This design was run with modified .lib files in place of the original ASAP7 PDK's. Gate delays, capacitances and power were changed (see the excerpt below), so these are not the results of the original ASAP7. The PDK's .lef, .gds and wire RC files are unchanged.

## src/rtl/alu_seq_pkg.sv

```systemverilog
// rtl/alu_seq_pkg.sv - shared types and ALU reference function for alu_op_sequencer
package alu_seq_pkg;

  localparam int ALU_W = 8;

  typedef enum logic [3:0] {
    OP_ADD  = 4'd0,
    OP_SUB  = 4'd1,
    OP_MUL  = 4'd2,
    OP_DIV  = 4'd3,
    OP_LSL  = 4'd4,
    OP_LSR  = 4'd5,
    OP_ROL  = 4'd6,
    OP_ROR  = 4'd7,
    OP_AND  = 4'd8,
    OP_OR   = 4'd9,
    OP_XOR  = 4'd10,
    OP_NOR  = 4'd11,
    OP_NAND = 4'd12,
    OP_XNOR = 4'd13,
    OP_GT   = 4'd14,
    OP_EC   = 4'd15
  } alu_op_e;

  typedef enum logic [1:0] {
    S_IDLE  = 2'd0,
    S_ISSUE = 2'd1,
    S_WAIT  = 2'd2,
    S_EMIT  = 2'd3
  } seq_state_e;

  // Expected ALU result plus which fields are meaningful for this op.
  typedef struct packed {
    logic [ALU_W-1:0] data;
    logic             carry;
    logic             chk_data;
    logic             chk_carry;
  } alu_exp_t;

  function automatic alu_exp_t alu_expect(input logic [ALU_W-1:0] a,
                                          input logic [ALU_W-1:0] b,
                                          input alu_op_e          op);
    logic [ALU_W:0]     sum;
    logic [2*ALU_W-1:0] prod;
    alu_exp_t           r;
    sum         = {1'b0, a} + {1'b0, b};
    prod        = {{ALU_W{1'b0}}, a} * {{ALU_W{1'b0}}, b};
    r.data      = '0;
    r.carry     = sum[ALU_W];
    r.chk_data  = 1'b1;
    // Carry out is only architecturally defined for the add.
    r.chk_carry = (op == OP_ADD);
    case (op)
      OP_ADD:  r.data = sum[ALU_W-1:0];
      OP_SUB:  r.data = a - b;
      OP_MUL:  r.data = prod[ALU_W-1:0];
      OP_DIV: begin
        // Divide by zero has no defined result, so it is never judged.
        if (b == '0) r.chk_data = 1'b0;
        else         r.data     = a / b;
      end
      OP_LSL:  r.data = {a[ALU_W-2:0], 1'b0};
      OP_LSR:  r.data = {1'b0, a[ALU_W-1:1]};
      OP_ROL:  r.data = {a[ALU_W-2:0], a[ALU_W-1]};
      OP_ROR:  r.data = {a[0], a[ALU_W-1:1]};
      OP_AND:  r.data = a & b;
      OP_OR:   r.data = a | b;
      OP_XOR:  r.data = a ^ b;
      OP_NOR:  r.data = ~(a | b);
      OP_NAND: r.data = ~(a & b);
      OP_XNOR: r.data = ~(a ^ b);
      OP_GT:   r.data = (a > b)  ? ALU_W'(1) : '0;
      OP_EC:   r.data = (a == b) ? ALU_W'(1) : '0;
      default: r.data = '0;
    endcase
    return r;
  endfunction

endpackage

```

## src/rtl/alu_ref_model.sv

```systemverilog
// rtl/alu_ref_model.sv - combinational ALU reference, used when ALU_SEQ_SELF_CHECK_EN is defined
module alu_ref_model
  import alu_seq_pkg::*;
(
  input  logic [ALU_W-1:0] a,
  input  logic [ALU_W-1:0] b,
  input  logic [3:0]       op,
  output logic [ALU_W-1:0] exp_data,
  output logic             exp_carry,
  output logic             chk_data,
  output logic             chk_carry
);

  alu_exp_t r;

  // Evaluate the reference for the operands and opcode currently on the ALU.
  always_comb begin
    r         = alu_expect(a, b, alu_op_e'(op));
    exp_data  = r.data;
    exp_carry = r.carry;
    chk_data  = r.chk_data;
    chk_carry = r.chk_carry;
  end

endmodule

```

## src/rtl/alu_op_sequencer.sv

```systemverilog
// rtl/alu_op_sequencer.sv - sweeps opcodes 0..15 over one operand pair; ALU_SEQ_SELF_CHECK_EN adds checking
module alu_op_sequencer
  import alu_seq_pkg::*;
#(
  parameter int W         = 8,
  parameter int ALU_LAT   = 1,
  parameter int MUL_EXTRA = 1
`ifdef ALU_SEQ_SELF_CHECK_EN
  , parameter int CNT_W   = 8
`endif
) (
  input  logic             clk,
  input  logic             rst,
  input  logic             in_valid,
  output logic             in_ready,
  input  logic [W-1:0]     in_a,
  input  logic [W-1:0]     in_b,
  output logic [W-1:0]     alu_a,
  output logic [W-1:0]     alu_b,
  output logic [3:0]       alu_sel,
  input  logic [W-1:0]     alu_out,
  input  logic             alu_carry,
  output logic             res_valid,
  input  logic             res_ready,
  output logic [3:0]       res_op,
  output logic [W-1:0]     res_data,
  output logic             res_carry,
  output logic             busy,
  output logic             done
`ifdef ALU_SEQ_SELF_CHECK_EN
  , output logic           err_flag,
  output logic [CNT_W-1:0] err_count
`endif
);

  localparam int WAIT_W = 8;

  seq_state_e        state_q, state_d;
  logic [W-1:0]      a_q, a_d, b_q, b_d;
  logic [3:0]        sel_q, sel_d;
  logic [WAIT_W-1:0] cnt_q, cnt_d, cnt_load;
  logic              res_valid_q, res_valid_d;
  logic [3:0]        res_op_q, res_op_d;
  logic [W-1:0]      res_data_q, res_data_d;
  logic              res_carry_q, res_carry_d;
  logic              done_q, done_d;

  // The multiply takes longer inside the ALU, so it gets extra wait cycles.
  assign cnt_load = WAIT_W'(ALU_LAT - 1) + ((sel_q == 4'(OP_MUL)) ? WAIT_W'(MUL_EXTRA) : '0);

`ifdef ALU_SEQ_SELF_CHECK_EN
  logic             err_flag_q, err_flag_d;
  logic [CNT_W-1:0] err_count_q, err_count_d;
  logic [W-1:0]     exp_data;
  logic             exp_carry, chk_data, chk_carry, mismatch;

  alu_ref_model u_ref (
    .a         (a_q),
    .b         (b_q),
    .op        (sel_q),
    .exp_data  (exp_data),
    .exp_carry (exp_carry),
    .chk_data  (chk_data),
    .chk_carry (chk_carry)
  );

  assign mismatch = (chk_data && (alu_out != exp_data)) || (chk_carry && (alu_carry != exp_carry));
`endif

  // Next-state logic for the IDLE -> ISSUE -> WAIT -> EMIT sweep.
  always_comb begin
    state_d     = state_q;
    a_d         = a_q;
    b_d         = b_q;
    sel_d       = sel_q;
    cnt_d       = cnt_q;
    res_valid_d = res_valid_q;
    res_op_d    = res_op_q;
    res_data_d  = res_data_q;
    res_carry_d = res_carry_q;
    done_d      = 1'b0;
`ifdef ALU_SEQ_SELF_CHECK_EN
    err_flag_d  = err_flag_q;
    err_count_d = err_count_q;
`endif
    case (state_q)
      S_IDLE: begin
        if (in_valid) begin
          a_d     = in_a;
          b_d     = in_b;
          sel_d   = 4'd0;
          state_d = S_ISSUE;
        end
      end
      S_ISSUE: begin
        cnt_d   = cnt_load;
        state_d = S_WAIT;
      end
      S_WAIT: begin
        if (cnt_q == '0) begin
          res_data_d  = alu_out;
          res_carry_d = alu_carry;
          res_op_d    = sel_q;
          res_valid_d = 1'b1;
          state_d     = S_EMIT;
`ifdef ALU_SEQ_SELF_CHECK_EN
          err_flag_d  = mismatch;
`endif
        end else begin
          cnt_d = cnt_q - 1'b1;
        end
      end
      S_EMIT: begin
        if (res_ready) begin
          res_valid_d = 1'b0;
`ifdef ALU_SEQ_SELF_CHECK_EN
          err_flag_d  = 1'b0;
          if (err_flag_q && (err_count_q != '1)) err_count_d = err_count_q + 1'b1;
`endif
          if (sel_q == 4'd15) begin
            state_d = S_IDLE;
            done_d  = 1'b1;
          end else begin
            sel_d   = sel_q + 1'b1;
            state_d = S_ISSUE;
          end
        end
      end
      default: state_d = S_IDLE;
    endcase
  end

  // State and output registers; reset aborts any sweep in flight.
  always_ff @(posedge clk or posedge rst) begin
    if (rst) begin
      state_q     <= S_IDLE;
      a_q         <= '0;
      b_q         <= '0;
      sel_q       <= '0;
      cnt_q       <= '0;
      res_valid_q <= 1'b0;
      res_op_q    <= '0;
      res_data_q  <= '0;
      res_carry_q <= 1'b0;
      done_q      <= 1'b0;
`ifdef ALU_SEQ_SELF_CHECK_EN
      err_flag_q  <= 1'b0;
      err_count_q <= '0;
`endif
    end else begin
      state_q     <= state_d;
      a_q         <= a_d;
      b_q         <= b_d;
      sel_q       <= sel_d;
      cnt_q       <= cnt_d;
      res_valid_q <= res_valid_d;
      res_op_q    <= res_op_d;
      res_data_q  <= res_data_d;
      res_carry_q <= res_carry_d;
      done_q      <= done_d;
`ifdef ALU_SEQ_SELF_CHECK_EN
      err_flag_q  <= err_flag_d;
      err_count_q <= err_count_d;
`endif
    end
  end

  assign in_ready  = (state_q == S_IDLE);
  assign busy      = (state_q != S_IDLE);
  assign alu_a     = a_q;
  assign alu_b     = b_q;
  assign alu_sel   = sel_q;
  assign res_valid = res_valid_q;
  assign res_op    = res_op_q;
  assign res_data  = res_data_q;
  assign res_carry = res_carry_q;
  assign done      = done_q;
`ifdef ALU_SEQ_SELF_CHECK_EN
  assign err_flag  = err_flag_q;
  assign err_count = err_count_q;
`endif

endmodule

```

## config.mk

```make
export PLATFORM = asap7
export DESIGN_NAME = alu_op_sequencer
export DESIGN_NICKNAME = d
export VERILOG_FILES = /design/src/rtl/alu_seq_pkg.sv /design/src/rtl/alu_ref_model.sv /design/src/rtl/alu_op_sequencer.sv
export SDC_FILE = /design/constraint.sdc
export NUM_CORES = 1
export LEC_CHECK = 0
export BC_NLDM_LIB_FILES = /design/modified/asap7sc7p5t_AO_RVT_FF_nldm_211120.lib /design/modified/asap7sc7p5t_INVBUF_RVT_FF_nldm_220122.lib /design/modified/asap7sc7p5t_OA_RVT_FF_nldm_211120.lib /design/modified/asap7sc7p5t_SIMPLE_RVT_FF_nldm_211120.lib /design/modified/asap7sc7p5t_SEQ_RVT_FF_nldm_220123.lib
export BUFFER_PORTS_ARGS = -buffer_cell BUFx2_ASAP7_75t_R
export CORE_MARGIN = 1
export CORE_UTILIZATION = 36
export CORNER = BC
export DETAILED_ROUTE_END_ITERATION = 10
export PLACE_DENSITY = 0.55
export SETUP_SLACK_MARGIN = 20.0
export SLEW_MARGIN = 0
export SYNTH_ARGS = -nofsm -noshare
export SYNTH_HDL_FRONTEND = slang
export SYNTH_SLANG_ARGS = --single-unit
```

## constraint.sdc

```tcl
# times in ps, capacitances in fF
create_clock -name clk -period 339 [get_ports clk]
set_input_delay 67.8 -clock clk [delete_from_list [all_inputs] [get_ports clk]]
set_output_delay 67.8 -clock clk [all_outputs]
set_load 1 [all_outputs]
```

## asap7_excerpts/config.mk

```make
# From asap7/config.mk (excerpt)
# The design's config.mk overrides what is set with ?=.
export DONT_USE_CELLS          = *x1p*_ASAP7* *xp*_ASAP7*
export DONT_USE_CELLS          += SDF* ICG*
export MIN_ROUTING_LAYER       ?= M2
export MIN_CLK_ROUTING_LAYER   ?= M4
export MAX_ROUTING_LAYER       ?= M7
```

## asap7_excerpts/tech.lef

```lef
# From asap7/lef/asap7_tech_1x_201209.lef (excerpt)
LAYER M2
  TYPE ROUTING ;
  DIRECTION HORIZONTAL ;
  WIDTH 0.018 ;
  PITCH 0.045 0.036 ;
END M2
LAYER M3
  TYPE ROUTING ;
  DIRECTION VERTICAL ;
  PITCH 0.036 ;
  WIDTH 0.018 ;
END M3
LAYER M4
  TYPE ROUTING ;
  DIRECTION HORIZONTAL ;
  PITCH 0.048 ;
  WIDTH 0.024 ;
END M4
LAYER M5
  TYPE ROUTING ;
  DIRECTION VERTICAL ;
  PITCH 0.048 ;
  WIDTH 0.024 ;
END M5
LAYER M6
  TYPE ROUTING ;
  DIRECTION HORIZONTAL ;
  PITCH 0.064 ;
  WIDTH 0.032 ;
END M6
LAYER M7
  TYPE ROUTING ;
  DIRECTION VERTICAL ;
  PITCH 0.064 ;
  WIDTH 0.032 ;
  TYPE ROUTING ;
  DIRECTION VERTICAL ;
END M7
# From asap7/lef/asap7sc7p5t_28_R_1x_220121a.lef (excerpt)
SITE asap7sc7p5t
  CLASS CORE ;
  SIZE 0.054 BY 0.270 ;
END asap7sc7p5t
```

## asap7_excerpts/setRC.tcl

```tcl
# From asap7/setRC.tcl (excerpt)
# kohm/um and fF/um, for estimates until the routed wires are extracted.
set_layer_rc -layer M2 -resistance 4.62311E-02 -capacitance 1.84542E-01
set_layer_rc -layer M3 -resistance 3.63251E-02 -capacitance 1.53955E-01
set_layer_rc -layer M4 -resistance 2.03083E-02 -capacitance 1.89434E-01
set_layer_rc -layer M5 -resistance 1.93005E-02 -capacitance 1.71593E-01
set_layer_rc -layer M6 -resistance 1.18619E-02 -capacitance 1.76146E-01
set_layer_rc -layer M7 -resistance 1.25311E-02 -capacitance 1.47030E-01
set_wire_rc -signal -resistance 3.23151E-02 -capacitance 1.73323E-01
set_wire_rc -clock -resistance 5.13971E-02 -capacitance 1.44549E-01
```

## asap7_excerpts/modified/cells.lib

```liberty
/* modified .lib (not the original values) */
/* An excerpt, not the whole library; the values are the modified ones that the flow read. It holds,
   for a selection of cell families, the type with the most total area after synthesis of the first
   run. It also covers part of the worst setup path after synthesis of the first run. Delay tables
   are given for some arcs of that path, cut to the rows and columns near its slews and loads. Where
   several tables fit an arc's edges, the slowest sets its delay; tables that set no delay on this
   path are left out. The other tables are samples, cut to their first index points. Units and
   nominal conditions, the same in each file, are given once. Everything else is left out. */
/* /design/modified/asap7sc7p5t_AO_RVT_FF_nldm_211120.lib (modified) */
library (asap7sc7p5t_AO_RVT_FF_nldm_211120) {
  delay_model : table_lookup;
  capacitive_load_unit (1,ff);
  leakage_power_unit : "1pW";
  time_unit : "1ps";
  voltage_unit : "1V";
  input_threshold_pct_fall : 50;
  input_threshold_pct_rise : 50;
  nom_voltage : 0.77;
  output_threshold_pct_fall : 50;
  output_threshold_pct_rise : 50;
  slew_lower_threshold_pct_fall : 10;
  slew_lower_threshold_pct_rise : 10;
  slew_upper_threshold_pct_fall : 90;
  slew_upper_threshold_pct_rise : 90;
  lu_table_template (delay_template_7x7_x1) {
    variable_1 : input_net_transition;
    variable_2 : total_output_net_capacitance;
  }
  power_lut_template (power_template_7x7_x1) {
    variable_1 : input_transition_time;
    variable_2 : total_output_net_capacitance;
  }
  cell (AO21x1_ASAP7_75t_R) {
    area : 0.08748;
    leakage_power () {
      value : 142.706;
    }
    pin (Y) {
      direction : output;
      function : "(A1 * A2) + (B)";
      timing () {
        related_pin : "A2";
        timing_sense : positive_unate;
        timing_type : combinational;
        cell_rise (delay_template_7x7_x1) {
          index_1 ("10, 20");
          index_2 ("0.72, 1.44, 2.88");
          values ( \
            "17.354, 20.2108, 25.3402", \
            "20.0886, 23.0153, 28.1809" \
          );
        }
      }
      internal_power () {
        related_pin : "B";
        when : "(!A1 * !A2)";
        rise_power (power_template_7x7_x1) {
          index_1 ("5, 10");
          index_2 ("0.72, 1.44, 2.88");
          values ( \
            "0.146984, 0.153899, 0.159896", \
            "0.139927, 0.145617, 0.151824" \
          );
        }
      }
    }
    pin (A1) {
      direction : input;
      capacitance : 0.558007;
    }
    pin (A2) {
      direction : input;
      capacitance : 0.570756;
    }
    pin (B) {
      direction : input;
      capacitance : 0.571017;
    }
  }
}
/* /design/modified/asap7sc7p5t_INVBUF_RVT_FF_nldm_220122.lib (modified) */
library (asap7sc7p5t_INVBUF_RVT_FF_nldm_211120) {
  lu_table_template (delay_template_7x7_x1) {
    variable_1 : input_net_transition;
    variable_2 : total_output_net_capacitance;
  }
  cell (BUFx2_ASAP7_75t_R) {
    area : 0.0729;
    leakage_power () {
      value : 235.712;
    }
    pin (Y) {
      direction : output;
      function : "A";
    }
    pin (A) {
      direction : input;
      capacitance : 0.577042;
    }
  }
  cell (BUFx6f_ASAP7_75t_R) {
    area : 0.1458;
    pin (Y) {
      direction : output;
      function : "A";
      timing () {
        related_pin : "A";
        timing_sense : positive_unate;
        timing_type : combinational;
        cell_rise (delay_template_7x7_x1) {
          index_1 ("20, 40, 80");
          index_2 ("2.88, 5.76");
          values ( \
            "16.6665, 18.5301", \
            "20.4523, 22.3681", \
            "25.362, 27.3915" \
          );
        }
      }
    }
    pin (A) {
      direction : input;
      capacitance : 1.33316;
    }
  }
  cell (INVx1_ASAP7_75t_R) {
    area : 0.04374;
    leakage_power () {
      value : 42.0749;
    }
    pin (Y) {
      direction : output;
      function : "!A";
      timing () {
        related_pin : "A";
        timing_sense : negative_unate;
        timing_type : combinational;
        cell_rise (delay_template_7x7_x1) {
          index_1 ("5, 10");
          index_2 ("0.72, 1.44, 2.88");
          values ( \
            "7.97949, 11.0136, 16.9548", \
            "10.2503, 13.5972, 19.5117" \
          );
        }
      }
    }
    pin (A) {
      direction : input;
      capacitance : 0.615344;
    }
  }
}
/* /design/modified/asap7sc7p5t_OA_RVT_FF_nldm_211120.lib (modified) */
library (asap7sc7p5t_OA_RVT_FF_nldm_211120) {
  lu_table_template (delay_template_7x7_x1) {
    variable_1 : input_net_transition;
    variable_2 : total_output_net_capacitance;
  }
  power_lut_template (power_template_7x7_x1) {
    variable_1 : input_transition_time;
    variable_2 : total_output_net_capacitance;
  }
  cell (OA21x2_ASAP7_75t_R) {
    area : 0.10206;
    leakage_power () {
      value : 316.109;
    }
    pin (Y) {
      direction : output;
      function : "(A1 * B) + (A2 * B)";
      timing () {
        related_pin : "B";
        timing_sense : positive_unate;
        timing_type : combinational;
        when : "(A1 * !A2)";
        cell_rise (delay_template_7x7_x1) {
          index_1 ("5, 10, 20");
          index_2 ("1.44, 2.88");
          values ( \
            "22.7088, 26.2801", \
            "23.9942, 27.5632", \
            "26.5042, 30.0682" \
          );
        }
      }
      internal_power () {
        related_pin : "B";
        when : "(!A1 * A2)";
        rise_power (power_template_7x7_x1) {
          index_1 ("5, 10, 20");
          index_2 ("1.44, 2.88");
          values ( \
            "0.338283, 0.353938", \
            "0.329091, 0.343707", \
            "0.321681, 0.33214" \
          );
        }
      }
    }
    pin (A1) {
      direction : input;
      capacitance : 0.853333;
    }
    pin (A2) {
      direction : input;
      capacitance : 0.894916;
    }
    pin (B) {
      direction : input;
      capacitance : 0.878123;
    }
  }
}
/* /design/modified/asap7sc7p5t_SIMPLE_RVT_FF_nldm_211120.lib (modified) */
library (asap7sc7p5t_SIMPLE_RVT_FF_nldm_250407) {
  lu_table_template (delay_template_7x7) {
    variable_1 : input_net_transition;
    variable_2 : total_output_net_capacitance;
  }
  cell (AND5x2_ASAP7_75t_R) {
    area : 0.2916;
    cell_leakage_power : 219.51;
    leakage_power () {
      value : 219.51;
    }
    pin (Y) {
      direction : output;
      function : "(A * B * C * D * E)";
      timing () {
        related_pin : "C";
        timing_sense : positive_unate;
        timing_type : combinational;
        cell_rise (delay_template_7x7) {
          index_1 ("20, 40, 80");
          index_2 ("5.76, 11.52");
          values ( \
            "49.4151, 61.4822", \
            "53.1786, 65.37", \
            "58.4195, 70.8424" \
          );
        }
      }
      timing () {
        related_pin : "E";
        timing_sense : positive_unate;
        timing_type : combinational;
        cell_rise (delay_template_7x7) {
          index_1 ("20, 40");
          index_2 ("5.76, 11.52, 23.04");
          values ( \
            "50.4736, 62.5632, 84.0694", \
            "52.8175, 64.9297, 86.4681" \
          );
        }
      }
    }
    pin (A) {
      direction : input;
      capacitance : 1.36915;
    }
    pin (B) {
      direction : input;
      capacitance : 1.30864;
    }
    pin (C) {
      direction : input;
      capacitance : 1.34869;
    }
    pin (D) {
      direction : input;
      capacitance : 1.30673;
    }
    pin (E) {
      direction : input;
      capacitance : 1.29197;
    }
  }
  cell (NAND2x1_ASAP7_75t_R) {
    area : 0.08748;
    cell_leakage_power : 137.283;
    leakage_power () {
      value : 137.283;
    }
    pin (Y) {
      direction : output;
      function : "(!A) + (!B)";
      timing () {
        related_pin : "A";
        timing_sense : negative_unate;
        timing_type : combinational;
        cell_rise (delay_template_7x7) {
          index_1 ("5, 10, 20");
          index_2 ("0.72, 1.44, 2.88");
          values ( \
            "8.06514, 10.1475, 14.1953", \
            "9.76974, 11.8645, 15.9399", \
            "12.7861, 15.2785, 19.5146" \
          );
        }
      }
    }
    pin (A) {
      direction : input;
      capacitance : 1.02503;
    }
    pin (B) {
      direction : input;
      capacitance : 1.02652;
    }
  }
  cell (NOR2x1_ASAP7_75t_R) {
    area : 0.08748;
    cell_leakage_power : 112.847;
    leakage_power () {
      value : 112.847;
    }
    pin (Y) {
      direction : output;
      function : "(!A * !B)";
      timing () {
        related_pin : "A";
        timing_sense : negative_unate;
        timing_type : combinational;
        cell_rise (delay_template_7x7) {
          index_1 ("5, 10, 20");
          index_2 ("0.72, 1.44");
          values ( \
            "8.64918, 11.0573", \
            "10.2028, 12.6877", \
            "12.2043, 15.167" \
          );
        }
      }
    }
    pin (A) {
      direction : input;
      capacitance : 1.1766;
    }
    pin (B) {
      direction : input;
      capacitance : 1.19253;
    }
  }
  cell (OR3x1_ASAP7_75t_R) {
    area : 0.08748;
    cell_leakage_power : 98.289;
    leakage_power () {
      value : 98.289;
    }
    pin (Y) {
      direction : output;
      function : "(A) + (B) + (C)";
      timing () {
        related_pin : "A";
        timing_sense : positive_unate;
        timing_type : combinational;
        cell_rise (delay_template_7x7) {
          index_1 ("5, 10, 20");
          index_2 ("0.72, 1.44");
          values ( \
            "12.5818, 15.2033", \
            "14.3542, 16.979", \
            "16.7751, 19.4378" \
          );
        }
      }
    }
    pin (A) {
      direction : input;
      capacitance : 0.849804;
    }
    pin (B) {
      direction : input;
      capacitance : 0.797143;
    }
    pin (C) {
      direction : input;
      capacitance : 0.840148;
    }
  }
  cell (TIEHIx1_ASAP7_75t_R) {
    area : 0.04374;
    cell_leakage_power : 1.26268;
    leakage_power () {
      value : 1.26268;
    }
    pin (H) {
      direction : output;
      function : "1";
    }
  }
  cell (XOR2x2_ASAP7_75t_R) {
    area : 0.16038;
    cell_leakage_power : 261.815;
    leakage_power () {
      value : 261.815;
    }
    pin (Y) {
      direction : output;
      function : "(A * !B) + (!A * B)";
      timing () {
        related_pin : "A";
        timing_sense : non_unate;
        timing_type : combinational;
        cell_rise (delay_template_7x7) {
          index_1 ("5, 10");
          index_2 ("1.44, 2.88, 5.76");
          values ( \
            "38.0229, 42.2783, 49.5223", \
            "40.4381, 44.7003, 51.9429" \
          );
        }
      }
    }
    pin (A) {
      direction : input;
      capacitance : 1.04562;
    }
    pin (B) {
      direction : input;
      capacitance : 1.13583;
    }
  }
}
/* /design/modified/asap7sc7p5t_SEQ_RVT_FF_nldm_220123.lib (modified) */
library (asap7sc7p5t_SEQ_RVT_FF_nldm_220123) {
  lu_table_template (delay_template_7x7) {
    variable_1 : input_net_transition;
    variable_2 : total_output_net_capacitance;
  }
  power_lut_template (passive_power_template_7x1) {
    variable_1 : input_transition_time;
  }
  cell (DFFASRHQNx1_ASAP7_75t_R) {
    area : 0.37908;
    leakage_power () {
      value : 505.278;
    }
    pin (QN) {
      direction : output;
      function : "IQN";
      timing () {
        related_pin : "CLK";
        timing_sense : non_unate;
        timing_type : rising_edge;
        cell_rise (delay_template_7x7) {
          index_1 ("5, 10");
          index_2 ("2.88, 5.76, 11.52");
          values ( \
            "61.1231, 73.8981, 95.6292", \
            "63.1401, 75.9124, 97.6924" \
          );
        }
      }
    }
    pin (CLK) {
      direction : input;
      capacitance : 0.513215;
      internal_power () {
        when : "(!D * !RESETN * !SETN * !QN)";
        rise_power (passive_power_template_7x1) {
          index_1 ("5, 10");
          values ( \
            "0.418125, 0.412075" \
          );
        }
      }
    }
    pin (D) {
      direction : input;
      capacitance : 0.635898;
    }
    pin (RESETN) {
      direction : input;
      capacitance : 0.818967;
    }
    pin (SETN) {
      direction : input;
      capacitance : 1.18775;
    }
    ff (IQN,IQNN) {
      clear : "!SETN";
      clocked_on : "CLK";
      next_state : "!D";
      preset : "!RESETN";
    }
  }
}
```

(results with the modified .lib)
# --- Word-level counts from Yosys, hierarchy flattened ---
# Cells that the tools add are included.
totals:
  inputBits: 29
  reg_bits: 45
classes:
  n_mux: 18
  eq_ne: 10
  n_addsub: 2
  reduce_logical: 12
ops:
  columns: ["op", "n"]
  rows:
  - ["one-hot mux 8 bit (2 select lines)", 1]
  - ["2-to-1 mux 4 bit", 3]
  - ["inequality test 2 bit (second input constant)", 5]
  - ["zero test 8 bit", 1]
  - ["2-to-1 mux 8 bit", 1]
  - ["one-hot mux 2 bit (4 select lines)", 1]
  - ["one-hot mux 4 bit (2 select lines)", 1]
  - ["nonzero test 2 bit", 4]
  - ["subtractor 8 x 1 -> 8 bit (second input constant)", 1]
  - ["2-to-1 mux 1 bit", 7]
  - ["2-to-1 mux 2 bit", 3]
  - ["AND reduction 2 bit", 3]
  - ["AND reduction 3 bit", 2]
  - ["adder 4 x 1 -> 4 bit (second input constant)", 1]
  - ["== test 2 bit (second input constant)", 2]
  - ["== test 4 x 2 -> 1 bit (second input constant)", 1]
  - ["== test 4 bit (second input constant)", 1]
  - ["AND reduction 4 bit", 1]
  - ["== test 2 x 1 -> 1 bit (second input constant)", 1]
  - ["zero test 2 bit", 1]
  - ["one-hot mux 1 bit (2 select lines)", 1]

# --- Depth between registers and ports, before layout ---
# Gate-level depths: netlist of the first run.
logic_depth:
  word_depth: 4
  mapped_depth: 7
  mapped_depth_nobuf: 5

# --- Least setup slack after synthesis of the first run ---
# No wires, ideal clock.
synth_path:
  kind: "register to register"
  from: "register cnt_q[2]"
  to: "register res_op_q[1] (netlist: res_op[1])"
  setup_slack_ps: 85.2
  arrival_ps: 234.1
  path_buffers: 1
  required_time_ps: 319.3
  setup_time_ps: 19.7
  period_less_slack_ps: 253.8
  stages_incl_launch_ff: 6
  path_cell_list: "DFFASRHQNx1 AND5x2 AND5x2 BUFx6f AO21x1 OA21x2"
synth_between:
  elab_chain_cells: 2
synth_rtl:
  columns: ["element", "line", "rtl"]
  rows:
  - ["start, declared", "alu_op_sequencer.sv:41", "logic [WAIT_W-1:0] cnt_q, cnt_d, cnt_load;"]
  - ["start signal, assigned", "alu_op_sequencer.sv:155", "cnt_q <= cnt_d;"]
  - ["zero test 8 bit", "alu_op_sequencer.sv:100", "if (cnt_q == '0) begin"]
  - ["AND reduction 2 bit (no source line)", null, null]
  - ["end signal, assigned", "alu_op_sequencer.sv:157", "res_op_q <= res_op_d;"]
  - ["end, declared", "alu_op_sequencer.sv:43", "logic [3:0] res_op_q, res_op_d;"]
# No other way between the ends.
# A chain may end at the register's enable or synchronous reset.

# --- Final worst setup path of the first run ---
layout_path:
  from: "register state_q[0]"
  to: "output port in_ready"
layout_between:
  elab_chain_cells: 1
layout_rtl:
  columns: ["element", "line", "rtl"]
  rows:
  - ["start, declared", "alu_op_sequencer.sv:38", "seq_state_e state_q, state_d;"]
  - ["start signal, assigned", "alu_op_sequencer.sv:151", "state_q <= state_d;"]
  - ["zero test 2 bit", "alu_op_sequencer.sv:168", "assign in_ready = (state_q == S_IDLE);"]
  - ["end, declared", "alu_op_sequencer.sv:15", "output logic in_ready,"]
# No other way between the ends.

# --- The excerpt's cells in the synthesized netlist of the first run ---
synth_cell_usage:
  columns: ["lib_cell", "n", "area_um2"]
  rows:
  - ["DFFASRHQNx1", 45, 17.059]
  - ["AO21x1", 35, 3.062]
  - ["OA21x2", 30, 3.062]
  - ["INVx1", 43, 1.881]
  - ["NAND2x1", 9, 0.787]
  - ["BUFx2", 10, 0.729]
  - ["AND5x2", 2, 0.583]
  - ["XOR2x2", 3, 0.481]
  - ["BUFx6f", 3, 0.437]
  - ["NOR2x1", 4, 0.350]
  - ["OR3x1", 3, 0.262]
  - ["TIEHIx1", 1, 0.044]
  - ["other types (20)", 33, 3.937]
  - ["all cells", 221, 32.674]

# --- Worst setup path after synthesis of the first run, arc by arc ---
# No wires, ideal clock.
synth_path_start:
  kind: "register to register"
  launch_clock_arrival_ps: 0.0
synth_path_arcs:
  columns: ["lib_cell", "arc", "edge_in_out", "in_slew_ps", "fanout", "load_cap_fF", "cell_delay_ps"]
  rows:
  - ["DFFASRHQNx1", "CLK -> QN", "rise -> rise", 0.0, 5, 4.84, 67.8]
  - ["AND5x2", "C -> Y", "rise -> rise", 51.0, 4, 4.16, 51.2]
  - ["AND5x2", "E -> Y", "rise -> rise", 27.6, 7, 6.55, 53.0]
  - ["BUFx6f", "A -> Y", "rise -> rise", 36.4, 10, 5.53, 21.5]
  - ["AO21x1", "A2 -> Y", "rise -> rise", 10.7, 1, 0.88, 18.2]
  - ["OA21x2", "B -> Y", "rise -> rise", 11.3, 1, 0.64, 22.3]
synth_path_end:
  arrival_ps: 234.1
  required_time_ps: 319.3
  setup_slack_ps: 85.2

(results with the modified .lib)
==> results of run 1 <==
-- routing by layer --
metal  up-vias  GRT usage, %  share of wire [%]  routed length, um
M1         893             -                  -                  -
M2        1296          14.1                 41                261
M3         109          11.0                 46                296
M4          39          2.54                9.0                 58
M5           0          2.01                4.2                 27
M6           0             0                  0                  0
M7           -             0                  0                  0
-- worst min path at each step --
| stage | slack, ps | end | depth (start not counted) |
|---|---|---|---|
| 6_report | 35 | alu_a[3]$_DFFE_PP0P_ | 2 |
| 5_1_grt | 33 | alu_a[5]$_DFFE_PP0P_ | 2 |
| 4_1_cts | 35 | alu_a[1]$_DFFE_PP0P_ | 2 |
| 3_5_place_dp | 65 | alu_sel[3]$_DFFE_PP0P_ | 1 |
| 3_3_place_gp | 64 | alu_sel[3]$_DFFE_PP0P_ | 1 |
| 2_1_floorplan | 60 | alu_sel[3]$_DFFE_PP0P_ | 1 |
-- power groups by stage --
stage,logic (W),clock network (W),registers [W]
CTS,0.000691,0.000112,0.000469
detailed placement,0.000690,0,0.000477
global route,0.000716,0.000118,0.000474
global placement,0.000687,0,0.000476
floorplan,0.000577,0,0.000454
finish,0.000685,0.000110,0.000469
-- sequential cells by signal, indices dropped and copies added, names as in the netlist --
register / flops
alu_sel: 4
done: 1
res_carry: 1
res_valid: 1
res_op: 4
alu_b: 8
state_q: 2
alu_a: 8
cnt_q: 8
res_data: 8
-- cells by family after synthesis --
kind of cell,count (synthesis),synth area share [%]
xor gates and xnor gates,3,1.47
AOI/OAI and AO/OA,80,25.0
other,1,0.134
and+or+nand+nor,33,10.9
DFF,45,52.2
buffers and inverters,59,10.2
-- cells in the mapped netlist (3+ instances only) --
library cell and count:
DFFASRHQNx1 45, INVx1 43, AO21x1 35, OA21x2 30, BUFx2 10, NAND2x1 9
AND4x1 4, NOR2x1 4, AND2x2 3, BUFx6f 3, OAI21x1 3, OAI22x1 3
OR3x1 3, XOR2x2 3
-- stage by stage --
stage               instance area, um^2  hold slack (ps)  setup WS, ps  std cells  total power, W
floorplan                          34.6             60.3          85.2        265         0.00103
global placement                   40.5             64.0          63.3        389         0.00116
detailed placement                 40.5             64.5          59.3        389         0.00117
CTS                                41.1             34.7          32.1        397         0.00127
global route                       41.1             33.5          22.4        397         0.00131
finish                             41.1             34.7          35.0        397         0.00126
-- layout by cell type, fill, tap and decap left out, types with 3 or more instances in the layout --
cell	count
INVx1	42
XOR2x2	3
DFFASRHQNx1	45
AND2x2	3
NOR2x1	4
OAI22x1	3
BUFx3	7
BUFx2	71
OAI21x1	3
OA21x2	30
AND4x1	4
AO21x1	35
OR3x1	3
NAND2x1	9
TIEHIx1	45
-- area by class of cell --
type | count | area (um^2)
Clock buffer | 7 | 0.554
Tap cell | 68 | 1.98
Tie cell | 45 | 1.97
Multi-Input combinational cell | 116 | 12.2
Timing Repair Buffer | 72 | 5.35
Clock inverter | 1 | 0.0875
Fill cell | 510 | 45.6
Inverter | 43 | 1.90
Sequential cell | 45 | 17.1
-- worst max-delay path, stage by stage (launching register included) --
cell         delay, ps
DFFASRHQNx1         57
BUFx3               25
NAND2x1             17
INVx1               35
BUFx3               35
BUFx2               21
==> results.tsv, run 1 <==
stage	metric	value	unit
global_route	vias in the first global route	2159	
detailed_routing	WL final	643	um
floorplan	die height	11.5	um
detailed_routing	1st-pass router iterations	2	
clock_tree	CTS Buf Count	5	
yosys	asr flop ratio synth	100	%
worst_setup_path	Required @ worst endpoint	271	ps
pwr	switching share of power	31.2	%
finish	Final Util	47.4	%
pwr	sequential share of power	37.1	%
clock_tree	Skew-Pair Late Insertion Delay	44	ps
finish	# diodes	0	
clock_tree	post_cts resized	0	
yosys	dominant cells by area after synthesis	DFFASRHQNx1 (52%), AO21x1 (9.4%), OA21x2 (9.4%), INVx1 (5.8%), NAND2x1 (2.4%)	
clock_tree	Sink Count	45	
detailed_routing	Residual DRC	0	
yosys	Synth Instances	221	
worst_setup_path	Data arrival, critical path	236	ps
clock_tree	Clock Root Buffer	BUFx2	
worst_setup_path	Crit. Startpoint	state_q[0]$_DFFE_PP0P_	
global_route	largest net degree at the start of global routing	29	
detailed_routing	drt initial violations	66	
worst_setup_path	CP endpoint	in_ready	
pwr	PD cells	30700	nW/um^2
pwr	Comb power frac	54.2	%
yosys	Yosys warning total	1	
floorplan	Die W	11.5	um
detailed_routing	Via-to-Cell Ratio	5.89	
pwr	LEAKAGE	41.4	nW
worst_setup_path	R2R Setup Slk	54	ps
timing	Slew Limit Fails	0	
worst_setup_path	Startpoint Class	flop	
detailed_routing	Vias	2337	
finish	nets	357	
timing	fmax	3290	MHz
yosys	register area share after synthesis	52.2	%
placement	DPL Wire Length	483	um
clock_tree	CTS H-Tree Depth	2	
yosys	Mean Syn Cell Area	0.148	um^2
worst_setup_path	R2R cell count	4	
worst_hold_path	Hold Path Origin	in_a[3]	
global_route	GRT Overall Usage	6.00	%
yosys	#FFs+latches synth	45	
clock_tree	# hold bufs at CTS	0	
pwr	maximum vdd drop	5.30	mV
yosys	cell taking the most area after synthesis	DFFASRHQNx1	
worst_hold_path	worst hold-check path type	in -> reg	
floorplan	full die area	133	um^2
clock_tree	TritonCTS clock tree	done	
worst_setup_path	CP endpoint kind	primary output	
worst_setup_path	critical path class	reg -> out	
placement	IO buf count	65	
worst_setup_path	RR Startpoint	cnt_q[1]$_DFFE_PP0P_	
timing	clock skew	3.72	ps
yosys	Top FF cell, synth	DFFASRHQNx1	
outcome	status	completed	
floorplan	Initial Util	37.7	%
pwr	Switch Pwr	0.000394	W
worst_setup_path	crit-path max FO	14	
global_route	first-pass GRT wire length	1.04	mm
finish	synthesis-to-layout area growth	25.9	%
timing	Final period util	89.7	%
pwr	Int Pwr	0.000870	W
floorplan	# rows	34	
flow_run	max-cap viol count	0	
clock_tree	post-CTS setup buffers	0	
finish	share of cells above drive strength 1	37.7	%
timing	post-layout min period	304	ps
detailed_routing	Final ANT Viol Nets	0	
yosys	Cell Area, Synth	32.7	um^2
timing	unrepaired setup endpoints after global routing	no	
yosys	Synth top area share	52.2	%
timing	setup TNS	0	ps
pwr	Clk pwr share	8.7	%
timing	Rel. slew slack	55.8	%
placement	GPL Wtd Cong	0.497	
timing	Hold Violations, Final	0	
global_route	GRT overflow	0	
timing	final setup fails	0	
timing	Least-Margin Pin Slew	142	ps
yosys	Cell variety after synth	32	
clock_tree	maximum buffer depth of the clock tree	2	
detailed_routing	post-DR wirelength/cell	1.62	um
clock_tree	clock-pin slew on the worst setup and hold paths	36	ps
floorplan	Core ar.	86.8	um^2
worst_setup_path	capture point of the worst reg-to-reg path	res_op[0]$_DFFE_PP0P_	
floorplan	IO Pins	66	
No activity file was read; power rests on OpenSTA's default activity.
==> inputs of run 2 (changes only) <==
--- a/constraint.sdc
+++ b/constraint.sdc
@@ -4,2 +4,2 @@
 set_output_delay 67.8 -clock clk [all_outputs]
-set_load 1 [all_outputs]
+set_load 10 [all_outputs]
(results with the modified .lib)
==> run 2 against run 1 <==
  * Combinational power up 40%
  * Critical path type unchanged
  * Register-to-register slack about the same
  * Flip-flop and latch count unchanged
  * Clock skew up 0.83 ps
  * Clock power about the same
  * Wire length unchanged
  * Worst setup slack better by 13 ps
==> results.tsv, run 2 (synthesis gave the netlist of run 1 again) <==
stage	metric	value	unit
detailed_routing	Via-to-Cell Ratio	5.80	
global_route	GRT overflow	0	
timing	clock skew	4.55	ps
outcome	status	completed	
worst_setup_path	CP endpoint kind	primary output	
worst_setup_path	critical path class	reg -> out	
placement	IO buf count	65	
detailed_routing	WL final	643	um
finish	# diodes	0	
placement	Setup WS pre-CTS	60.6	ps
timing	fmax	3440	MHz
pwr	LEAKAGE	41.4	nW
placement	DPL Wire Length	485	um
detailed_routing	1st-pass router iterations	3	
global_route	first-pass GRT wire length	1.06	mm
timing	post-layout min period	291	ps
timing	Slew Limit Fails	0	
finish	commonest non-fill, non-tap cell in the layout	BUFx2	
clock_tree	clock-pin slew on the worst setup and hold paths	34	ps
worst_setup_path	Data arrival, critical path	223	ps
floorplan	die height	11.5	um
timing	unrepaired setup endpoints after global routing	no	
finish	nets	357	
finish	share of cells above drive strength 1	38.0	%
timing	Hold Violations, Final	0	
worst_setup_path	R2R Setup Slk	55	ps
timing	setup slack after layout	48.1	ps
worst_hold_path	worst hold-check path type	in -> reg	
detailed_routing	Vias	2303	
detailed_routing	top sig layer	M5	
clock_tree	CTS Buf Count	5	
clock_tree	post-CTS setup buffers	0	
placement	dpl cell area	40.5	um^2
detailed_routing	WL M2	270	um
finish	most frequent cells in the layout	BUFx2 (71), DFFASRHQNx1 (45), TIEHIx1 (45)	
clock_tree	post_cts resized	0	
clock_tree	Skew-Pair Late Insertion Delay	45	ps
worst_setup_path	Required @ worst endpoint	271	ps
pwr	PD cells	37300	nW/um^2
pwr	maximum vdd drop	7.76	mV
finish	design area	41.1	um^2
finish	Final Util	47.4	%
flow_run	max-cap viol count	0	
worst_setup_path	Startpoint Class	flop	
detailed_routing	drt initial violations	64	
floorplan	Initial Util	37.7	%
clock_tree	CTS H-Tree Depth	2	
clock_tree	TritonCTS clock tree	done	
floorplan	Die W	11.5	um
detailed_routing	post-DR wirelength/cell	1.62	um
floorplan	# rows	34	
floorplan	Core ar.	86.8	um^2
detailed_routing	Final ANT Viol Nets	0	
clock_tree	Clock Root Buffer	BUFx2	
global_route	largest net degree at the start of global routing	29	
worst_setup_path	crit-path max FO	13	
timing	Rel. slew slack	56.7	%
timing	final setup fails	0	
clock_tree	# hold bufs at CTS	0	
finish	synthesis-to-layout area growth	25.9	%
global_route	GRT Overall Usage	6.13	%
detailed_routing	Residual DRC	0	
placement	GPL Wtd Cong	0.498	
timing	Least-Margin Pin Slew	139	ps
clock_tree	Sink Count	45	
floorplan	full die area	133	um^2
detailed_routing	M4 wire len	44	um
global_route	vias in the first global route	2183	
timing	smallest hold slack	35.8	ps
clock_tree	maximum buffer depth of the clock tree	2	
detailed_routing	DR WL M3	302	um
timing	setup TNS	0	ps
timing	Final period util	85.8	%
floorplan	IO Pins	66	
## run 2: changes by cell type in the layout (fill, tap and decap cells not counted)
cell / change
INVx1: -1
INVx2: +1
## run 2: layout make-up
class | instances | area [um^2]
clock buffers | 7 | 0.554
clock inverters | 1 | 0.0875
fillers | 482 | 45.6
inverters | 43 | 1.91
multi-input cells | 116 | 12.2
flip-flops and latches | 45 | 17.1
well taps | 68 | 1.98
tie cells | 45 | 1.97
repair buffers | 72 | 5.35
## run 2: power by group
part	internal (W)	switching (W)	leakage, nW
logic	0.000419	0.000537	26.4
clock network	0.0000438	0.0000665	1.03
registers	0.000413	0.0000563	14.0
total	0.000876	0.000660	41.4
## run 2: routing by layer
layer / GRT usage [%] / vias to the layer above
M7: 0 / -
M6: 0 / 0
M5: 2.10 / 0
M4: 2.09 / 36
M3: 11.4 / 105
M2: 14.6 / 1269
M1: - / 893
## run 2: final timing paths
path	to	from	depth (start not counted)
min	alu_a[3]$_DFFE_PP0P_	in_a[3]	2
max reg2reg	res_op[0]$_DFFE_PP0P_	cnt_q[1]$_DFFE_PP0P_	4
max	in_ready	state_q[1]$_DFFE_PP0P_	4
min in group asynchronous	alu_b[2]$_DFFE_PP0P_	rst	2
min reg2reg	alu_sel[3]$_DFFE_PP0P_	alu_sel[3]$_DFFE_PP0P_	1
max in group asynchronous	alu_a[1]$_DFFE_PP0P_	rst	3
## run 2: stage by stage
stage | cells | power (W)
final | 397 | 0.00154
after floorplan | 265 | 0.00130
after global placement | 389 | 0.00143
after CTS | 397 | 0.00154
after global routing | 397 | 0.00158
after detailed placement | 389 | 0.00144
## run 2: critical path, cell delays in order (launching register included)
cell and delay [ps]:
DFFASRHQNx1 58, BUFx3 25, NAND2x1 18, INVx2 35, BUFx2 40
==> inputs of run 3 (changes only) <==
Settings changed: BUFFER_PORTS_ARGS -buffer_cell BUFx2_ASAP7_75t_R to -buffer_cell BUFx3_ASAP7_75t_R.
Clock period 339 ps to 315 ps, I/O delays scaled along.
(results with the modified .lib)
==> run 3 against run 2 <==
  * Final cell count grew 0.25%
  * Count of clock-buffer cells in the layout is the same
  * Worst setup slack lost 16 ps
  * Clock power grew 7%
  * Flip-flop and latch count is the same
  * Register-to-register slack lost 18 ps
  * Die area is the same
  * Clock skew shrank 0.28 ps
  * Utilization grew 1.2 points
==> results.tsv, run 3 (synthesis gave the netlist of run 1 again) <==
stage	metric	value	unit
placement	DPL Wire Length	470	um
timing	Hold Violations, Final	0	
timing	clock skew	4.27	ps
timing	post-layout min period	283	ps
detailed_routing	Residual DRC	0	
clock_tree	TritonCTS clock tree	done	
floorplan	IO Pins	66	
detailed_routing	post-DR wirelength/cell	1.58	um
global_route	first-pass GRT wire length	1.04	mm
worst_setup_path	capture point of the worst reg-to-reg path	res_op[0]$_DFFE_PP0P_	
worst_setup_path	Data arrival, critical path	220	ps
clock_tree	Skew-Pair Late Insertion Delay	44	ps
detailed_routing	Final ANT Viol Nets	0	
floorplan	Initial Util	37.7	%
worst_setup_path	CP endpoint kind	primary output	
finish	synthesis-to-layout area growth	29.1	%
finish	Finished Layout Cells	398	
worst_hold_path	worst hold-check path type	in -> reg	
worst_setup_path	RR Startpoint	cnt_q[4]$_DFFE_PP0P_	
clock_tree	Clock Root Buffer	BUFx2	
worst_setup_path	CP endpoint	in_ready	
flow_run	max-cap viol count	0	
pwr	PD cells	40400	nW/um^2
placement	post-placement cell count	390	
clock_tree	post-CTS setup buffers	0	
clock_tree	CTS H-Tree Depth	2	
finish	share of cells above drive strength 1	38.2	%
floorplan	full die area	133	um^2
finish	# diodes	0	
timing	final setup fails	0	
worst_setup_path	crit-path cells	NAND2x1, INVx2, BUFx3	
placement	IO buf count	65	
worst_setup_path	Required @ worst endpoint	252	ps
timing	setup TNS	0	ps
detailed_routing	Via-to-Cell Ratio	5.75	
outcome	status	completed	
floorplan	Core ar.	86.8	um^2
global_route	GRT overflow	0	
floorplan	Die W	11.5	um
worst_setup_path	R2R cell count	4	
timing	Least-Margin Pin Slew	122	ps
worst_setup_path	Crit. Startpoint	state_q[0]$_DFFE_PP0P_	
timing	smallest hold slack	30.0	ps
clock_tree	# hold bufs at CTS	0	
worst_setup_path	crit-path max FO	9	
finish	commonest non-fill, non-tap cell in the layout	BUFx3	
detailed_routing	1st-pass router iterations	2	
worst_setup_path	critical path class	reg -> out	
worst_setup_path	CP max stage delay	81	ps
pwr	total power	0.00170	W
global_route	GRT Overall Usage	5.94	%
clock_tree	clock-pin slew on the worst setup and hold paths	34	ps
worst_setup_path	R2R Setup Slk	37	ps
clock_tree	CTS Buf Count	5	
detailed_routing	Vias	2288	
worst_setup_path	Slowest cell on crit path	DFFASRHQNx1	
worst_setup_path	Startpoint Class	flop	
timing	Slew Limit Fails	0	
global_route	largest net degree at the start of global routing	46	
global_route	vias in the first global route	2172	
floorplan	die height	11.5	um
pwr	maximum vdd drop	9.40	mV
clock_tree	Sink Count	45	
timing	fmax	3540	MHz
timing	Final period util	89.7	%
timing	unrepaired setup endpoints after global routing	no	
clock_tree	maximum buffer depth of the clock tree	2	
detailed_routing	drt initial violations	34	
finish	most frequent cells in the layout	BUFx3 (73), DFFASRHQNx1 (45), TIEHIx1 (45)	
timing	Rel. slew slack	61.8	%
placement	GPL Wtd Cong	0.493	
floorplan	# rows	34	
pwr	LEAKAGE	45.8	nW
finish	nets	358	
detailed_routing	WL final	629	um
run 3: changes by cell type in the layout (fill, tap and decap cells not counted), sizes merged:
| cell | delta |
|---|---|
| BUF | +1 |
run 3: repair_timing:
item                                    4_1_cts  5_1_grt
endpoints found under the setup margin        1        0
hold endpoints to repair                      0        0
gates resized for setup                       1        0
run 3: worst min-delay path by stage:
stage | startpoint | end | cells after the start
detailed placement | alu_sel[3]$_DFFE_PP0P_ | alu_sel[3]$_DFFE_PP0P_ | 1
floorplan | alu_sel[3]$_DFFE_PP0P_ | alu_sel[3]$_DFFE_PP0P_ | 1
finish | in_a[5] | alu_a[5]$_DFFE_PP0P_ | 2
global route | in_a[3] | alu_a[3]$_DFFE_PP0P_ | 2
CTS | alu_carry | res_carry$_DFFE_PP0P_ | 2
global placement | alu_sel[3]$_DFFE_PP0P_ | alu_sel[3]$_DFFE_PP0P_ | 1
run 3: final cells by class:
type	count	area [um^2]
tie	45	1.97
clock inverter	1	0.0875
multi-input combinational	116	12.2
tap	68	1.98
fill	473	44.6
timing repair buffer	73	6.39
clock buffer	7	0.554
inverter	43	1.91
sequential	45	17.1
run 3: metal layers:
metal / wire length, um / part of all wire [%] / vias up / global-route usage (%)
M1: - / - / 895 / -
M2: 269 / 43 / 1244 / 14.6
M3: 279 / 44 / 112 / 10.5
M4: 52 / 8.3 / 37 / 2.21
M5: 28 / 4.5 / 0 / 2.13
M6: 0 / 0 / 0 / 0
M7: 0 / 0 / - / 0
run 3: power by group:
part / switching (W) / leakage (nW) / internal [W]
registers: 0.0000618 / 14.0 / 0.000445
logic: 0.000579 / 30.8 / 0.000501
clock network: 0.0000711 / 1.03 / 0.0000470
run 3: critical path: cells and delay by family, from the launching register on:
kind	cells	cell delay, ps
flip-flops	1	81
AND/OR/NAND/NOR	1	28
buffers and inverters	2	63
run 3: per-stage QoR:
stage               setup WS (ps)  area (um^2)  utilization, %
global placement             46.4         41.5            47.9
global route                 23.4         42.2            48.6
CTS                          30.1         42.2            48.6
detailed placement           42.0         41.5            47.9
finish                       32.5         42.2            48.6
floorplan                    44.5         34.6               -
